[src/rtl/uart_imem_loader_pkg.sv]
// Shared constants and state encodings for the UART instruction-memory loader.
// DIV is derived from the clock/baud pair through calc_div so every user agrees on it.
package uart_imem_loader_pkg;

  localparam int DEF_CLK_FREQ   = 100_000_000;
  localparam int DEF_BAUD       = 115200;
  localparam int DEF_ADDR_WIDTH = 14;
  localparam int DEF_DIV        = DEF_CLK_FREQ / DEF_BAUD;

  function automatic int calc_div(input int clk_freq, input int baud);
    return clk_freq / baud;
  endfunction

  typedef enum logic [2:0] {
    LD_IDLE, LD_HDR_LO, LD_HDR_HI, LD_DATA, LD_DONE, LD_ERR
  } ld_state_e;

  typedef enum logic [1:0] {
    RX_IDLE, RX_START, RX_DATA, RX_STOP
  } rx_state_e;

endpackage

[src/rtl/uart_imem_loader_rx_byte.sv]
// 8N1 byte receiver: 2-flop sync, start-bit glitch rejection at half a bit,
// mid-bit sampling every DIV clocks, one-cycle valid/err pulse after the stop sample.
module uart_rx_byte
  import uart_imem_loader_pkg::*;
#(
  parameter int DIV = DEF_DIV
) (
  input  logic       clk,
  input  logic       rst_n,
  input  logic       rx,
  output logic       byte_valid,
  output logic [7:0] byte_data,
  output logic       byte_err
);

  localparam int CW = $clog2(DIV);
  localparam logic [CW-1:0] HALF = CW'(DIV / 2 - 1);
  localparam logic [CW-1:0] FULL = CW'(DIV - 1);

  rx_state_e     state_q, state_d;
  logic [CW-1:0] cnt_q, cnt_d;
  logic [2:0]    bit_q, bit_d;
  logic [7:0]    shift_q, shift_d;
  logic          valid_q, valid_d, err_q, err_d;
  logic          rx_s1_q, rx_s2_q, rx_prev_q;

  always_comb begin
    state_d = state_q;
    cnt_d   = cnt_q;
    bit_d   = bit_q;
    shift_d = shift_q;
    valid_d = 1'b0;
    err_d   = 1'b0;
    case (state_q)
      RX_IDLE: begin
        if (rx_prev_q && !rx_s2_q) begin
          state_d = RX_START;
          cnt_d   = '0;
        end
      end
      RX_START: begin
        if (cnt_q == HALF) begin
          // line back high at mid start bit means it was a glitch
          cnt_d   = '0;
          bit_d   = '0;
          state_d = rx_s2_q ? RX_IDLE : RX_DATA;
        end else cnt_d = cnt_q + CW'(1);
      end
      RX_DATA: begin
        if (cnt_q == FULL) begin
          cnt_d   = '0;
          shift_d = {rx_s2_q, shift_q[7:1]};
          bit_d   = bit_q + 3'd1;
          if (bit_q == 3'd7) state_d = RX_STOP;
        end else cnt_d = cnt_q + CW'(1);
      end
      RX_STOP: begin
        if (cnt_q == FULL) begin
          cnt_d   = '0;
          valid_d = rx_s2_q;
          err_d   = !rx_s2_q;
          state_d = RX_IDLE;
        end else cnt_d = cnt_q + CW'(1);
      end
      default: state_d = RX_IDLE;
    endcase
  end

  always_ff @(posedge clk or negedge rst_n) begin
    if (!rst_n) begin
      rx_s1_q   <= 1'b1;
      rx_s2_q   <= 1'b1;
      rx_prev_q <= 1'b1;
      state_q   <= RX_IDLE;
      cnt_q     <= '0;
      bit_q     <= '0;
      shift_q   <= '0;
      valid_q   <= 1'b0;
      err_q     <= 1'b0;
    end else begin
      rx_s1_q   <= rx;
      rx_s2_q   <= rx_s1_q;
      rx_prev_q <= rx_s2_q;
      state_q   <= state_d;
      cnt_q     <= cnt_d;
      bit_q     <= bit_d;
      shift_q   <= shift_d;
      valid_q   <= valid_d;
      err_q     <= err_d;
    end
  end

  assign byte_valid = valid_q;
  assign byte_err   = err_q;
  assign byte_data  = shift_q;

endmodule

[src/rtl/uart_imem_loader.sv]
// Serial program loader: word-count header then little-endian words from UART,
// written to consecutive imem addresses while the CPU is held in reset.
module uart_imem_loader
  import uart_imem_loader_pkg::*;
#(
  parameter int CLK_FREQ   = DEF_CLK_FREQ,
  parameter int BAUD       = DEF_BAUD,
  parameter int ADDR_WIDTH = DEF_ADDR_WIDTH
) (
  input  logic                  clk,
  input  logic                  rst,
  input  logic                  start,
  input  logic                  rx,
  output logic                  imem_we,
  output logic [ADDR_WIDTH-1:0] imem_addr,
  output logic [31:0]           imem_wdata,
  output logic                  cpu_rst_hold,
  output logic                  busy,
  output logic                  done,
  output logic                  frame_err
);

  localparam int DIV = calc_div(CLK_FREQ, BAUD);

  logic       rx_valid, rx_err;
  logic [7:0] rx_data;

  uart_rx_byte #(.DIV(DIV)) u_rx (
    .clk       (clk),
    .rst_n     (rst),
    .rx        (rx),
    .byte_valid(rx_valid),
    .byte_data (rx_data),
    .byte_err  (rx_err)
  );

  ld_state_e             state_q, state_d;
  logic [ADDR_WIDTH-1:0] addr_q, addr_d;
  logic [31:0]           wdata_q, wdata_d;
  logic [1:0]            idx_q, idx_d;
  logic [15:0]           cnt_q, cnt_d;
  logic                  we_q, we_d;

  always_comb begin
    state_d = state_q;
    addr_d  = we_q ? addr_q + ADDR_WIDTH'(1) : addr_q;
    wdata_d = wdata_q;
    idx_d   = idx_q;
    cnt_d   = cnt_q;
    we_d    = 1'b0;
    case (state_q)
      LD_IDLE: begin
        if (start) begin
          state_d = LD_HDR_LO;
          addr_d  = '0;
          idx_d   = '0;
        end
      end
      LD_HDR_LO: begin
        if (!start) state_d = LD_IDLE;
        else if (rx_err) state_d = LD_ERR;
        else if (rx_valid) begin
          cnt_d[7:0] = rx_data;
          state_d    = LD_HDR_HI;
        end
      end
      LD_HDR_HI: begin
        if (!start) state_d = LD_IDLE;
        else if (rx_err) state_d = LD_ERR;
        else if (rx_valid) begin
          cnt_d   = {rx_data, cnt_q[7:0]};
          state_d = ({rx_data, cnt_q[7:0]} != 16'd0) ? LD_DATA : LD_DONE;
        end
      end
      LD_DATA: begin
        if (!start) state_d = LD_IDLE;
        else if (rx_err) state_d = LD_ERR;
        else if (rx_valid) begin
          wdata_d[{idx_q, 3'b000} +: 8] = rx_data;
          idx_d = idx_q + 2'd1;
          if (idx_q == 2'd3) begin
            // DONE lands on the same edge the final strobe rises
            we_d  = 1'b1;
            cnt_d = cnt_q - 16'd1;
            if (cnt_q == 16'd1) state_d = LD_DONE;
          end
        end
      end
      LD_DONE, LD_ERR: begin
        if (!start) state_d = LD_IDLE;
      end
      default: state_d = LD_IDLE;
    endcase
  end

  always_ff @(posedge clk or negedge rst) begin
    if (!rst) begin
      state_q <= LD_IDLE;
      addr_q  <= '0;
      wdata_q <= '0;
      idx_q   <= '0;
      cnt_q   <= '0;
      we_q    <= 1'b0;
    end else begin
      state_q <= state_d;
      addr_q  <= addr_d;
      wdata_q <= wdata_d;
      idx_q   <= idx_d;
      cnt_q   <= cnt_d;
      we_q    <= we_d;
    end
  end

  assign imem_we      = we_q;
  assign imem_addr    = addr_q;
  assign imem_wdata   = wdata_q;
  assign busy         = (state_q == LD_HDR_LO) || (state_q == LD_HDR_HI) || (state_q == LD_DATA);
  assign cpu_rst_hold = busy || (state_q == LD_ERR);
  assign done         = (state_q == LD_DONE);
  assign frame_err    = (state_q == LD_ERR);

endmodule

[config.mk]
export PLATFORM = asap7
export DESIGN_NAME = uart_imem_loader
export DESIGN_NICKNAME = d
export VERILOG_FILES = /design/src/rtl/uart_imem_loader_pkg.sv /design/src/rtl/uart_imem_loader_rx_byte.sv /design/src/rtl/uart_imem_loader.sv
export SDC_FILE = /design/constraint.sdc
export NUM_CORES = 1
export LEC_CHECK = 0
export ABC_AREA = 1
export ABC_CLOCK_PERIOD_IN_PS = 1020
export BUFFER_PORTS_ARGS = -buffer_cell BUFx2_ASAP7_75t_R
export CAP_MARGIN = 20
export CORE_MARGIN = 1.2
export CORE_UTILIZATION = 45
export CORNER = WC
export DETAILED_ROUTE_END_ITERATION = 10
export PLACE_DENSITY_LB_ADDON = 0.15
export SLEW_MARGIN = 25
export SYNTH_ARGS = -nofsm -noshare
export SYNTH_HDL_FRONTEND = slang
export SYNTH_SLANG_ARGS = --single-unit
[constraint.sdc]
# times in ps, capacitances in fF
create_clock -name clk -period 1020 [get_ports clk]
set_clock_uncertainty 5 [all_clocks]
set_input_delay 102 -clock clk [delete_from_list [all_inputs] [get_ports clk]]
set_output_delay 102 -clock clk [all_outputs]
set_load 10 [all_outputs]
# Yosys cells after proc, flatten, opt, wreduce, memory -nomap -nowiden
# Cells that the tools add are included.
totals:
  wordCells: 142
  output_inout_bits: 51
  ff_bits: 96
  in_bits: 4
op_classes:
  shifts: 2
  addsub: 6
  bitwise: 2
  mux: 59
  n_reduce_logical: 22
  eq_ne: 35
ops:
  columns: ["cell", "n"]
  rows:
  - ["16-bit 2-to-1 mux", 7]
  - ["3-bit 2-to-1 mux", 16]
  - ["14-bit 2-to-1 mux", 3]
  - ["32-bit bitwise mux", 1]
  - ["8-bit by 7-bit variable shift with 32-bit output (first input constant)", 1]
  - ["8-bit by 7-bit indexed part select with 32-bit output", 1]
  - ["10-bit 2-to-1 mux", 3]
  - ["10-bit one-hot mux with 3 select lines", 1]
  - ["8-bit 2-to-1 mux", 3]
  - ["8-bit one-hot mux with 3 select lines", 1]
  - ["2-bit 2-to-1 mux", 10]
  - ["2-bit inequality test (second input constant)", 9]
  - ["16-bit by 1-bit == test with 1-bit output (second input constant)", 1]
  - ["2-bit by 1-bit inequality test with 1-bit output (second input constant)", 8]
  - ["8-bit one-hot mux with 2 select lines", 1]
  - ["16-bit nonzero test", 1]
  - ["16-bit by 1-bit subtractor with 16-bit output (second input constant)", 1]
  - ["3-bit one-hot mux with 5 select lines", 1]
  - ["14-bit by 1-bit adder with 14-bit output (second input constant)", 1]
  - ["4-bit by 2-bit inequality test with 1-bit output (second input constant)", 3]
  - ["10-bit by 1-bit adder with 10-bit output (second input constant)", 1]
  - ["10-bit == test (second input constant)", 1]
  - ["10-bit by 9-bit == test with 1-bit output (second input constant)", 1]
  - ["5-bit AND reduction", 2]
  - ["27 further kinds", 48]

# Longest topological paths before layout
# Gate-level depths: netlist (run 1).
depth:
  word_depth: 7
  depth_mapped: 9
  depth_no_buf: 9

# Modules after synthesis
# A second synthesis (run 1) with hierarchy kept.
unflattened:
  cells_unflattened: 577
  area_unflattened_um2: 80.146
by_module_without_submodules:
  columns: ["mod", "cells_each", "n_inst", "area_per_inst_um2", "seq_area_each_um2"]
  rows:
  - ["uart_imem_loader", 425, 1, 56.789, 25.777]
  - ["uart_rx_byte", 152, 1, 23.357, 10.614]

# Worst setup path after synthesis (run 1)
# OpenSTA, ideal clock, no wires.
synth_timing:
  kind: "register -> output"
  start: "register state_q[2]"
  end: "output cpu_rst_hold"
  slack_ps: 528.0
  t_arrival_ps: 385.0
  t_required_ps: 913.0
  stages_incl_launch_ff: 5
  n_path_buf: 1
  cell_sequence: "DFFASRHQNx1 > BUFx6f > INVx1 > AND3x1 > AO21x1"
synth_between:
  word_cells_on_any_way: 7
  classes_between: "eq/ne (4); reduce/logical (3)"
synth_lines:
  columns: ["element", "line_no", "rtl"]
  rows:
  - ["start, declared", "uart_imem_loader.sv:37", "ld_state_e state_q, state_d;"]
  - ["start signal, assigned", "uart_imem_loader.sv:105", "state_q <= state_d;"]
  - ["3-bit == test", null, null]
  - ["via frame_err", "uart_imem_loader.sv:20", "output logic frame_err"]
  - ["1-bit logical OR", "uart_imem_loader.sv:118", "assign cpu_rst_hold = busy || (state_q == LD_ERR);"]
  - ["end, declared", "uart_imem_loader.sv:17", "output logic cpu_rst_hold,"]
# The timed path passes the listed nets, and every way through them passes these cells.

# Worst setup path in the final report (run 1)
layout_timing:
  start: "register u_rx.err_q (netlist: u_rx.byte_err)"
  end: "register cnt_q[11]"
layout_between:
  elab_chain_len: 2
  word_cells_on_any_way: 3
  classes_between: "eq/ne (2); reduce/logical (1)"
layout_lines:
  columns: ["element", "line_no", "rtl"]
  rows:
  - ["start, declared", "uart_imem_loader_rx_byte.sv:24", "logic valid_q, valid_d, err_q, err_d;"]
  - ["start signal, assigned", "uart_imem_loader_rx_byte.sv:89", "err_q <= err_d;"]
  - ["2-bit inequality test (no source line)", null, null]
  - ["8-bit AND reduction (no source line) *", null, null]
  - ["end signal, assigned", "uart_imem_loader.sv:109", "cnt_q <= cnt_d;"]
  - ["end, declared", "uart_imem_loader.sv:41", "logic [15:0] cnt_q, cnt_d;"]
# Every way passes the cells marked *; elsewhere a longest branch is shown, timed or not.
# A chain may end at the register's enable or synchronous reset.

==> results of run 1 <==
-- synthesized netlist by cell type, types with 2 or more instances --
master       number
NOR3x1            3
NOR2x2            2
NAND2x1          57
NOR2x1           76
XOR2x2           10
OAI21x1          39
AO21x1           65
XNOR2x2           4
OR4x1             5
BUFx2            13
DFFASRHQNx1      96
AND4x1            4
OA21x2            7
BUFx3             3
INVx1           101
AND3x1           27
AO22x1            4
OA211x2           2
NAND2x2           3
NAND3x1          10
OR3x1             7
AND2x2           22
BUFx6f            2
AOI21x1          16
OR2x2             4
OAI22x1           4
-- per-stage QoR --
stage	std cells	area, um^2	hold slack [ps]
2_1_floorplan	687	84.1	54.2
3_3_place_gp	820	89.4	65.0
3_5_place_dp	820	89.4	66.1
4_1_cts	837	91.5	17.0
5_1_grt	837	91.5	11.3
6_report	837	91.5	20.4
-- power breakdown --
group          leakage, nW  internal, W  switching [W]
Clock                 26.3    0.0000164      0.0000322
Combinational          695    0.0000257      0.0000442
Sequential             216    0.0000663     0.00000849
-- cell families (layout without fill, tap and decap cells) --
| logic type | after synthesis | in the layout | synth area share [%] |
|---|---|---|---|
| simple gates | 221 | 221 | 26.0 |
| compound gates | 139 | 139 | 18.0 |
| buf+inv | 121 | 175 | 7.63 |
| flops | 96 | 96 | 45.5 |
| xor+xnor | 14 | 14 | 2.81 |
| other cells | 1 | 96 | 0.0547 |
-- state kept, by name, indices dropped and copies added (netlist names) --
register         cells
imem_wdata          32
cnt_q               16
imem_addr           14
u_rx.cnt_q          10
u_rx.byte_data       8
state_q              3
u_rx.bit_q           3
idx_q                2
u_rx.state_q         2
imem_we              1
u_rx.byte_err        1
u_rx.byte_valid      1
u_rx.rx_prev_q       1
u_rx.rx_s1_q         1
u_rx.rx_s2_q         1
-- path summary, 6_finish.rpt --
kind                                         endpoint               startpoint  cells past startpoint
hold / removal                 u_rx.rx_s1_q$_DFF_PN1_                       rx                      2
max in group asynchronous  imem_wdata[13]$_DFFE_PN0P_                      rst                      2
setup reg to reg                cnt_q[11]$_DFFE_PN0P_  u_rx.byte_err$_DFF_PN0_                      9
setup / recovery                cnt_q[11]$_DFFE_PN0P_  u_rx.byte_err$_DFF_PN0_                      9
min in group asynchronous   u_rx.cnt_q[4]$_DFFE_PN0P_                      rst                      1
hold reg to reg                u_rx.rx_s2_q$_DFF_PN1_   u_rx.rx_s1_q$_DFF_PN1_                      1
-- routing by layer --
| metal | vias up | share of wire [%] | wire, um | global-route usage, % |
|---|---|---|---|---|
| M1 | 2065 | - | - | - |
| M2 | 3081 | 41 | 631 | 18.9 |
| M3 | 257 | 49 | 741 | 15.1 |
| M4 | 42 | 6.7 | 102 | 1.61 |
| M5 | 0 | 3.0 | 46 | 2.10 |
| M6 | 0 | 0 | 0 | 0 |
| M7 | - | 0 | 0 | 0 |
-- cell type report --
cell class | count | area [um^2] | share of cell area [%]
Clock buffer | 10 | 0.991 | 1.08
Multi-Input combinational cell | 374 | 37.4 | 40.9
Sequential cell | 96 | 36.4 | 39.8
Tap cell | 96 | 2.80 | 3.06
Inverter | 102 | 4.48 | 4.89
Clock inverter | 6 | 1.04 | 1.13
Tie cell | 96 | 4.20 | 4.59
Timing Repair Buffer | 57 | 4.20 | 4.59
-- worst max-delay path, stage by stage, from the launching register on --
cell and delay (ps):
DFFASRHQNx1 137, INVx2 44, NOR2x1 25, INVx1 36
NOR2x2 50, NAND2x2 78, OAI21x1 111, NAND2x1 63
INVx1 25, OAI21x1 20
-- what timing repair did --
| action | in CTS | in global routing |
|---|---|---|
| endpoints found under the setup margin | 0 | 0 |
| endpoints found under the hold margin | 1 | 0 |
| hold buffers | 1 | 0 |
==> summary.txt, run 1 <==
Timing
  – RSZ-0062 raised after global routing: no
  – Fmax: 1.59 GHz
  – Worst slew pin tran: about 220 ps
  – Worst slew margin: 32.4%
  – Post-route worst setup slack: 393 ps
  – TNS Setup: 0 ps
  – Final setup violation count: 0
  – Hold Violations, Final: 0
  – Fin crit period: 627 ps
  – Final period utilization: just over 60%
  – Slew Limit Fails: 0

Clocking
  – CTS Buf Count: 9
  – Htree depth: 3
  – CTS clk-pin slew, worst paths: between 40 and 50 ps
  – Clk Latency, worst-skew pair: around 100 ps
  – CTS-repair resized insts: 0
  – CTS tree: built
  – Max Root-Sink Buffers: 2
  – Clock root buffer: BUFx4
  – Clock sinks: 96
  – Post-CTS setup buffers: 0

Setup path
  – CP startpoint kind: register
  – Worst-path fanout max: 18
  – R2R Setup Slk: 393 ps
  – Crit. End Element: register
  – Worst Path Required: around 1100 ps
  – CP arrival: 690 ps
  – Crit Path Class: reg2reg

Route
  – Routed via count: between 5k and 6k
  – Final WL: 1.52 mm
  – Pre-antenna DRT Iters: 4
  – Routed Antenna Nets: 0
  – DRC Markers: 0
  – Drt wl/cell: 1.82 um
  – Avg Vias per Cell: 6.51
  – Detailed Route Iter0 Violations: 124

Finish
  – Fillers: 918
  – Commonest non-fill, non-tap cell in the layout: INVx1
  – Proportion of layout cells with a drive suffix above 1: 17.5%
  – Area delta synth->final: 14.5%
  – Antenna cells: 0
  – Most frequent cells in the layout: 101 x INVx1, 96 x DFFASRHQNx1, 96 x TIEHIx1
  – Final Util: 53.1%
  – Final #Nets: 740

Placed design
  – PortBufs: 54
  – DPL Wire Length: 1.15 mm
  – Place WS: 406 ps
  – RePlAce Congestion: 0.582

Global route
  – Total gr overflow: 0
  – Total Routing Usage GR: 7.71%
  – Largest net degree at the start of global routing: 59
  – First-pass GRT wire length: 2.47 mm
  – Number of global-route vias before repair: 4919

Yosys
  – Async set-reset flop share out of synthesis: between 90% and 100%
  – Cells after synthesis: 592
  – Syn_area_per_cell: roughly 0.13 um^2
  – Synth cell types: 32
  – Yosys reg bits: 96
  – Synth area leaders: DFFASRHQNx1 46%, NOR2x1 8.3%, AO21x1 7.1%
  – Synth warn: 1
  – Synth Cell Area: 79.9 um^2
  – Sequential share of the synthesized area: 45.5%
  – Top FF cell, synth: DFFASRHQNx1
  – Top-area cell type share of the netlist area: 45.5%
  – Top cell type by total area after synthesis: DFFASRHQNx1

Min path
  – Hold crit path type: in2reg

Pwr
  – Max VDD drop: 0.929 mV
  – Power Total: 0.000194 W
  – Pleak: ~940 nW
  – Pwr Density: 2120 mW/mm^2

Floorplan
  – Core footprint: 172 um^2
  – Die area: 247 um^2
  – Die Width: between 15 and 20 um
  – Starting Density: between 40 and 50%
  – FP Rows: 48
  – DIE HEIGHT: 15.7 um
  – Top Ports: 55

Outcome
  – Status: finished clean

Flow run
  – MaxCap Viol Count: 0
No activity file was read; power rests on OpenSTA's default activity.
==> inputs of run 2 (changes only) <==
--- a/config.mk
+++ b/config.mk
@@ -6,7 +6,7 @@
 export NUM_CORES = 1
 export LEC_CHECK = 0
 export ABC_AREA = 1
-export ABC_CLOCK_PERIOD_IN_PS = 1020
+export ABC_CLOCK_PERIOD_IN_PS = 523
 export BUFFER_PORTS_ARGS = -buffer_cell BUFx2_ASAP7_75t_R
 export CAP_MARGIN = 20
 export CORE_MARGIN = 1.2
==> constraint.sdc (replaced) <==
# times in ps, capacitances in fF
create_clock -name clk -period 523 [get_ports clk]
set_clock_uncertainty 5 [all_clocks]
set_input_delay 52.3 -clock clk [delete_from_list [all_inputs] [get_ports clk]]
set_output_delay 52.3 -clock clk [all_outputs]
set_load 10 [all_outputs]
==> run 2 against run 1 <==
Global-route usage barely moved. Highest routed layer unchanged. Critical path type is now reg2out. First-iteration DRC count fell by 2.4%. Register-to-register slack got worse by 340 ps. Sequential power rose by 89%. Worst setup slack got worse by 370 ps.
==> summary.txt, run 2 (synthesis results as in run 1) <==
Route
  – DRC Markers: 0 (unchanged)
  – Avg Vias per Cell: 6.35 (-2.4%)
  – Pre-antenna DRT Iters: 4 (unchanged)
  – Routed Antenna Nets: 0 (unchanged)
  – Drt wl/cell: 1.77 um (-2.8%)
  – Routed via count: 5418 (-0.50%)
  – Final WL: 1.51 mm (-0.92%)
  – Detailed Route Iter0 Violations: 121 (-2.4%)

Finish
  – Max reg flops: 32 (unchanged)
  – Antenna cells: 0 (unchanged)
  – Most frequent cells in the layout: 100 x INVx1, 96 x DFFASRHQNx1, 96 x TIEHIx1
  – Proportion of layout cells with a drive suffix above 1: 19.4% (+1.9 points)
  – Area delta synth->final: 15.7%
  – Commonest non-fill, non-tap cell in the layout: INVx1
  – Final #Nets: 757 (+2.3%)
  – Final Instance Area: 92.5 um^2 (+1.1%)

Setup path
  – Worst Path Required: 466 ps (-617 ps)
  – CP startpoint kind: register
  – CP arrival: 447 ps (-243 ps)
  – Crit Path Class: reg2out
  – R2R depth: 7 (-2)
  – Worst-path fanout max: 6 (-12)
  – Crit. End Element: output pin

Clocking
  – Clk Latency, worst-skew pair: 96 ps (-3 ps)
  – Max Root-Sink Buffers: 2 (unchanged)
  – CTS Buf Count: 9 (unchanged)
  – Clock root buffer: BUFx4
  – CTS clk-pin slew, worst paths: 41 ps (-5 ps)
  – CTS tree: built
  – Clock sinks: 96 (unchanged)
  – Htree depth: 3 (unchanged)

Pwr
  – Clock network fraction of design power: 25.2% (+0.2 points)
  – Max VDD drop: 1.84 mV (+99%)
  – Comb power frac: 37.7% (+1.3 points)
  – Sequential Power Share: 37.0% (-1.6 points)
  – Pleak: 969 nW (+3.3%)
  – Internal: 0.000223 W (+110%)
  – Net load switching power: 0.000160 W (+88%)
  – Pwr Density: 4150 mW/mm^2 (+95%)
  – Sw frac: 41.6% (-2.1 points)

Floorplan
  – Starting Density: 46.4% (unchanged)
  – DIE HEIGHT: 15.7 um (unchanged)
  – Core footprint: 172 um^2 (unchanged)
  – FP Rows: 48 (unchanged)
  – Die area: 247 um^2 (unchanged)
  – Top Ports: 55 (unchanged)
  – Die Width: 15.7 um (unchanged)

Timing
  – Slew Limit Fails: 0 (unchanged)
  – Final setup violation count: 0 (unchanged)
  – Fin Hold WS: 6.70 ps (-13.7 ps)
  – RSZ-0062 raised after global routing: no
  – Final period utilization: 96.3%
  – Worst slew pin tran: 210 ps (-6.57 ps)
  – Hold Violations, Final: 0 (unchanged)
  – TNS Setup: 0 ps (unchanged)
  – Worst slew margin: 34.5% (+2.1 points)
  – Fmax: 1.98 GHz
  – Fin crit period: between 500 and 600 ps

Global route
  – First-pass GRT wire length: 2.47 mm (-0.12%)
  – Largest net degree at the start of global routing: 52 (-12%)
  – Total gr overflow: 0 (unchanged)
  – Number of global-route vias before repair: 5038 (+2.4%)
  – Total Routing Usage GR: 7.69% (-0.018 points)

Flow run
  – MaxCap Viol Count: 0 (unchanged)

Placed design
  – RePlAce Congestion: 0.567 (-2.4%)
  – Cell Area, Placed: 90.5 um^2 (+1.2%)
  – PortBufs: 54 (unchanged)
  – DPL Wire Length: 1.14 mm (-1.1%)

Min path
  – Hold crit path type: in2async

Outcome
  – Status: finished clean
==> run 2: cell types whose count changed in the layout (fill, tap and decap cells not counted), sizes merged <==
cell     before  now
BUF          67   86
CKINVDC       2    0
INV         106  105
==> run 2: area by class of cell <==
type / instances / area (um^2)
Multi-Input combinational cell: 374 / 37.4
Timing Repair Buffer: 74 / 5.53
Tie cell: 96 / 4.20
Tap cell: 96 / 2.80
Fill cell: 940 / 79.7
Clock buffer: 12 / 1.37
Clock inverter: 3 / 0.306
Inverter: 102 / 4.49
Sequential cell: 96 / 36.4
==> run 2: worst max-delay path, cell delays in order (launching register included) <==
cell	delay (ps)
DFFASRHQNx1	114
BUFx2	54
INVx1	45
AND3x1	53
AO21x1	26
BUFx2	57
==> run 2: worst paths after layout <==
| path | from | to | slack, ps |
|---|---|---|---|
| max in group asynchronous | rst | cnt_q[11]$_DFFE_PN0P_ | 372 |
| min in group clk | start | state_q[1]$_DFFE_PN0P_ | 23 |
| min reg2reg | u_rx.rx_s1_q$_DFF_PN1_ | u_rx.rx_s2_q$_DFF_PN1_ | 62 |
| max reg2reg | state_q[1]$_DFFE_PN0P_ | cnt_q[12]$_DFFE_PN0P_ | 55 |
| min | rst | cnt_q[3]$_DFFE_PN0P_ | 7 |
| max | state_q[0]$_DFFE_PN0P_ | cpu_rst_hold | 19 |
==> run 2: per-layer routing <==
metal  vias to the layer above  global-route usage [%]  routed length, um
M1                        2098                       -                  -
M6                           0                       0                  0
M3                         222                    16.0                777
M7                           -                       0                  0
M4                          53                    1.50                 93
M5                           0                    2.38                 53
M2                        3045                    17.6                583
==> run 2: power by group through the flow <==
stage          sequential, W  combinational, W  clock (W)
2_1_floorplan       0.000140          0.000132          0
3_3_place_gp        0.000146          0.000143          0
3_5_place_dp        0.000146          0.000144          0
4_1_cts             0.000142          0.000145  0.0000985
5_1_grt             0.000143          0.000153   0.000105
6_report            0.000142          0.000145  0.0000968
==> run 2: through the flow <==
stage	cells	power [W]	setup slack [ps]	util [%]
global placement	834	0.000289	69.4	52.6
detailed placement	834	0.000290	59.6	52.6
CTS	853	0.000385	8.76	53.7
floorplan	687	0.000272	47.5	-
global route	853	0.000400	0.967	53.7
finish	853	0.000383	19.1	53.7
==> run 2: timing repair <==
| action | in CTS | in global routing |
|---|---|---|
| gates resized for setup | 0 | 1 |
| hold endpoints to repair | 47 | 0 |
| hold buffers | 4 | 0 |
| setup endpoints to repair | 0 | 1 |
| setup buffers | 0 | 0 |
==> inputs of run 3 (changes only) <==
--- a/config.mk
+++ b/config.mk
@@ -6,7 +6,7 @@
 export NUM_CORES = 1
 export LEC_CHECK = 0
 export ABC_AREA = 1
-export ABC_CLOCK_PERIOD_IN_PS = 523
+export ABC_CLOCK_PERIOD_IN_PS = 640
 export BUFFER_PORTS_ARGS = -buffer_cell BUFx2_ASAP7_75t_R
 export CAP_MARGIN = 20
 export CORE_MARGIN = 1.2
==> constraint.sdc (replaced) <==
# times in ps, capacitances in fF
create_clock -name clk -period 640 [get_ports clk]
set_clock_uncertainty 5 [all_clocks]
set_input_delay 64 -clock clk [delete_from_list [all_inputs] [get_ports clk]]
set_output_delay 64 -clock clk [all_outputs]
set_load 10 [all_outputs]
==> run 3 against run 2 <==
Worst setup slack gained 74 ps. Sequential cell count stayed put. Routed wire length grew 1.9%. Clock power down 18%. Utilization about the same. Sequential share of layout area about the same. Combinational power shrank 22%. Sequential power down 15%. Hold slack better by 6.9 ps. Power fell by 19%.
==> summary.txt, run 3 (synthesis results as in run 1) <==
Setup path
  – CP Depth: 6 (+1)
  – Cell Chain, Critical Path: INVx1, OR4x1, NOR2x1, INVx1, AND2x2, AOI21x1
  – CP arrival: 610 ps (+164 ps)
  – Timing endpoint of the critical path: cnt_q[7]$_DFFE_PN0P_
  – Crit path from: state_q[2]$_DFFE_PN0P_
  – R2R Path Start: state_q[2]$_DFFE_PN0P_
  – R2R Setup Slk: 93 ps (+38 ps)
  – Worst Path Required: 703 ps (+237 ps)
  – R2R depth: 6 (-1)
  – Slowest CP cell: DFFASRHQNx1
  – Reg-to-Reg End: cnt_q[7]$_DFFE_PN0P_
  – Worst-path fanout max: 13 (+7)
  – Buf+Inv Stages, Crit Path: 2 (-1)
  – CP startpoint kind: register
  – CP most frequent cell: INVx1
  – Crit Path Class: reg2reg
  – Crit. End Element: register
  – Slowest stage delay, CP: 148 ps (+34 ps)
  – CP delay by family, top: simple AND/OR/NAND/NOR gates

Finish
  – Fillers: 933 (-0.74%)
  – Final #Nets: 749 (-1.1%)
  – Proportion of layout cells with a drive suffix above 1: 18.4% (-0.99 points)
  – Max reg flops: 32 (unchanged)
  – Area delta synth->final: 15.8% (about the same)
  – Commonest non-fill, non-tap cell in the layout: INVx1
  – Fin cells: 845 (-0.94%)
  – Antenna cells: 0 (unchanged)
  – Most frequent cells in the layout: 101 x INVx1, 96 x DFFASRHQNx1, 96 x TIEHIx1

Timing
  – Worst slew margin: 31.0% (-3.5 points)
  – Hold Violations, Final: 0 (unchanged)
  – Fin crit period: 547 ps
  – Slew Limit Fails: 0 (unchanged)
  – Final setup violation count: 0 (unchanged)
  – Worst slew pin tran: 221 ps (+11.1 ps)
  – Fmax: 1.83 GHz
  – Final period utilization: 85.5%
  – TNS Setup: 0 ps (unchanged)
  – RSZ-0062 raised after global routing: no

Pwr
  – Pwr Density: 3370 mW/mm^2 (-19%)
  – Max VDD drop: 1.44 mV (-22%)
  – Pleak: 964 nW (-0.50%)
  – Power Total: 0.000312 W (-19%)

Flow run
  – MaxCap Viol Count: 0 (unchanged)

Outcome
  – Status: finished clean

Floorplan
  – Die area: 247 um^2 (unchanged)
  – FP Rows: 48 (unchanged)
  – Top Ports: 55 (unchanged)
  – DIE HEIGHT: 15.7 um (unchanged)
  – Starting Density: 46.4% (unchanged)
  – Die Width: 15.7 um (unchanged)
  – Core footprint: 172 um^2 (unchanged)

Route
  – Routed via count: 5422 (+0.074%)
  – M4 routed WL: 105 um (+13%)
  – Pre-antenna DRT Iters: 4 (unchanged)
  – DRC Markers: 0 (unchanged)
  – Avg Vias per Cell: 6.42 (+1.0%)
  – WL M2: 599 um (+2.7%)
  – Detailed Route Iter0 Violations: 137 (+13%)
  – Uppermost layer routed: M5
  – Drt wl/cell: 1.82 um (+2.9%)
  – Final WL: 1.54 mm (+1.9%)
  – Routed Antenna Nets: 0 (unchanged)
  – M3 WL post-DR: 787 um (+1.3%)

Global route
  – First-pass GRT wire length: 2.49 mm (+1.1%)
  – Largest net degree at the start of global routing: 63 (+21%)
  – Number of global-route vias before repair: 5066 (+0.56%)
  – Total gr overflow: 0 (unchanged)
  – Total Routing Usage GR: 7.76% (+0.064 points)

Placed design
  – RePlAce Congestion: 0.572 (+0.78%)
  – PortBufs: 54 (unchanged)
  – DPL Wire Length: 1.13 mm (-0.44%)
  – Placed cell count: 822 (-1.4%)

Clocking
  – Clk Latency, worst-skew pair: 97 ps (about the same)
  – CTS clk-pin slew, worst paths: 43 ps (+2 ps)
  – CTS tree: built
  – Max Root-Sink Buffers: 2 (unchanged)
  – Htree depth: 3 (unchanged)
  – Clock root buffer: BUFx4
  – CTS-repair resized insts: 0 (unchanged)
  – CTS Buf Count: 9 (unchanged)
  – Clock sinks: 96 (unchanged)

Min path
  – Hold crit path type: in2async
[run 3: cell types whose count changed in the layout (fill, tap and decap cells not counted), sizes merged]
cell     change
BUF          -8
CKINVDC      +1
INV          -1
[run 3: per-stage QoR]
step                hold WS [ps]  cell area [um^2]  util, %  worst slack [ps]
detailed placement          63.0              89.6     52.0              98.5
global route                8.32              92.5     53.7              68.9
global placement            62.7              89.6     52.0               109
finish                      13.6              92.5     53.7              92.6
CTS                         5.13              91.6     53.2              93.4
floorplan                   16.2              84.1        -               164
[run 3: how the worst min path moves through the flow]
stage                                     to  slack, ps
finish                  cnt_q[0]$_DFFE_PN0P_         14
global route            cnt_q[0]$_DFFE_PN0P_          8
CTS                   u_rx.rx_s1_q$_DFF_PN1_          5
detailed placement    u_rx.rx_s2_q$_DFF_PN1_         63
global placement      u_rx.rx_s2_q$_DFF_PN1_         63
floorplan           u_rx.rx_prev_q$_DFF_PN1_         16
[run 3: area by class of cell]
class	count	area [um^2]	area share, %
multi-input cells	374	37.4	40.4
well taps	96	2.80	3.03
tie cells	96	4.20	4.54
clock inverters	3	0.496	0.536
clock buffers	12	1.37	1.48
inverters	102	4.48	4.84
repair buffers	66	5.41	5.85
flip-flops and latches	96	36.4	39.3
[run 3: routing by layer]
metal	vias to the layer above	GRT usage, %
M7	-	0
M3	246	15.8
M5	0	2.14
M1	2082	-
M4	50	1.72
M6	0	0
M2	3044	18.2
[run 3: tightest hold or removal path, delay by kind of cell]
kind	cells	cell delay (ps)
buffers and inverters	3	93
[run 3: timing repair]
action,CTS,global route
hold buffers,2,3
setup buffers,0,0
hold endpoints to repair,1,15
setup endpoints to repair,0,0
[run 3: power by group]
| part | internal [W] | switching [W] | leakage (nW) | total [W] |
|---|---|---|---|---|
| Combinational | 0.0000424 | 0.0000700 | 719 | 0.000113 |
| Clock | 0.0000325 | 0.0000470 | 28.1 | 0.0000795 |
| Sequential | 0.000106 | 0.0000137 | 216 | 0.000120 |
| Total | 0.000181 | 0.000131 | 964 | 0.000312 |
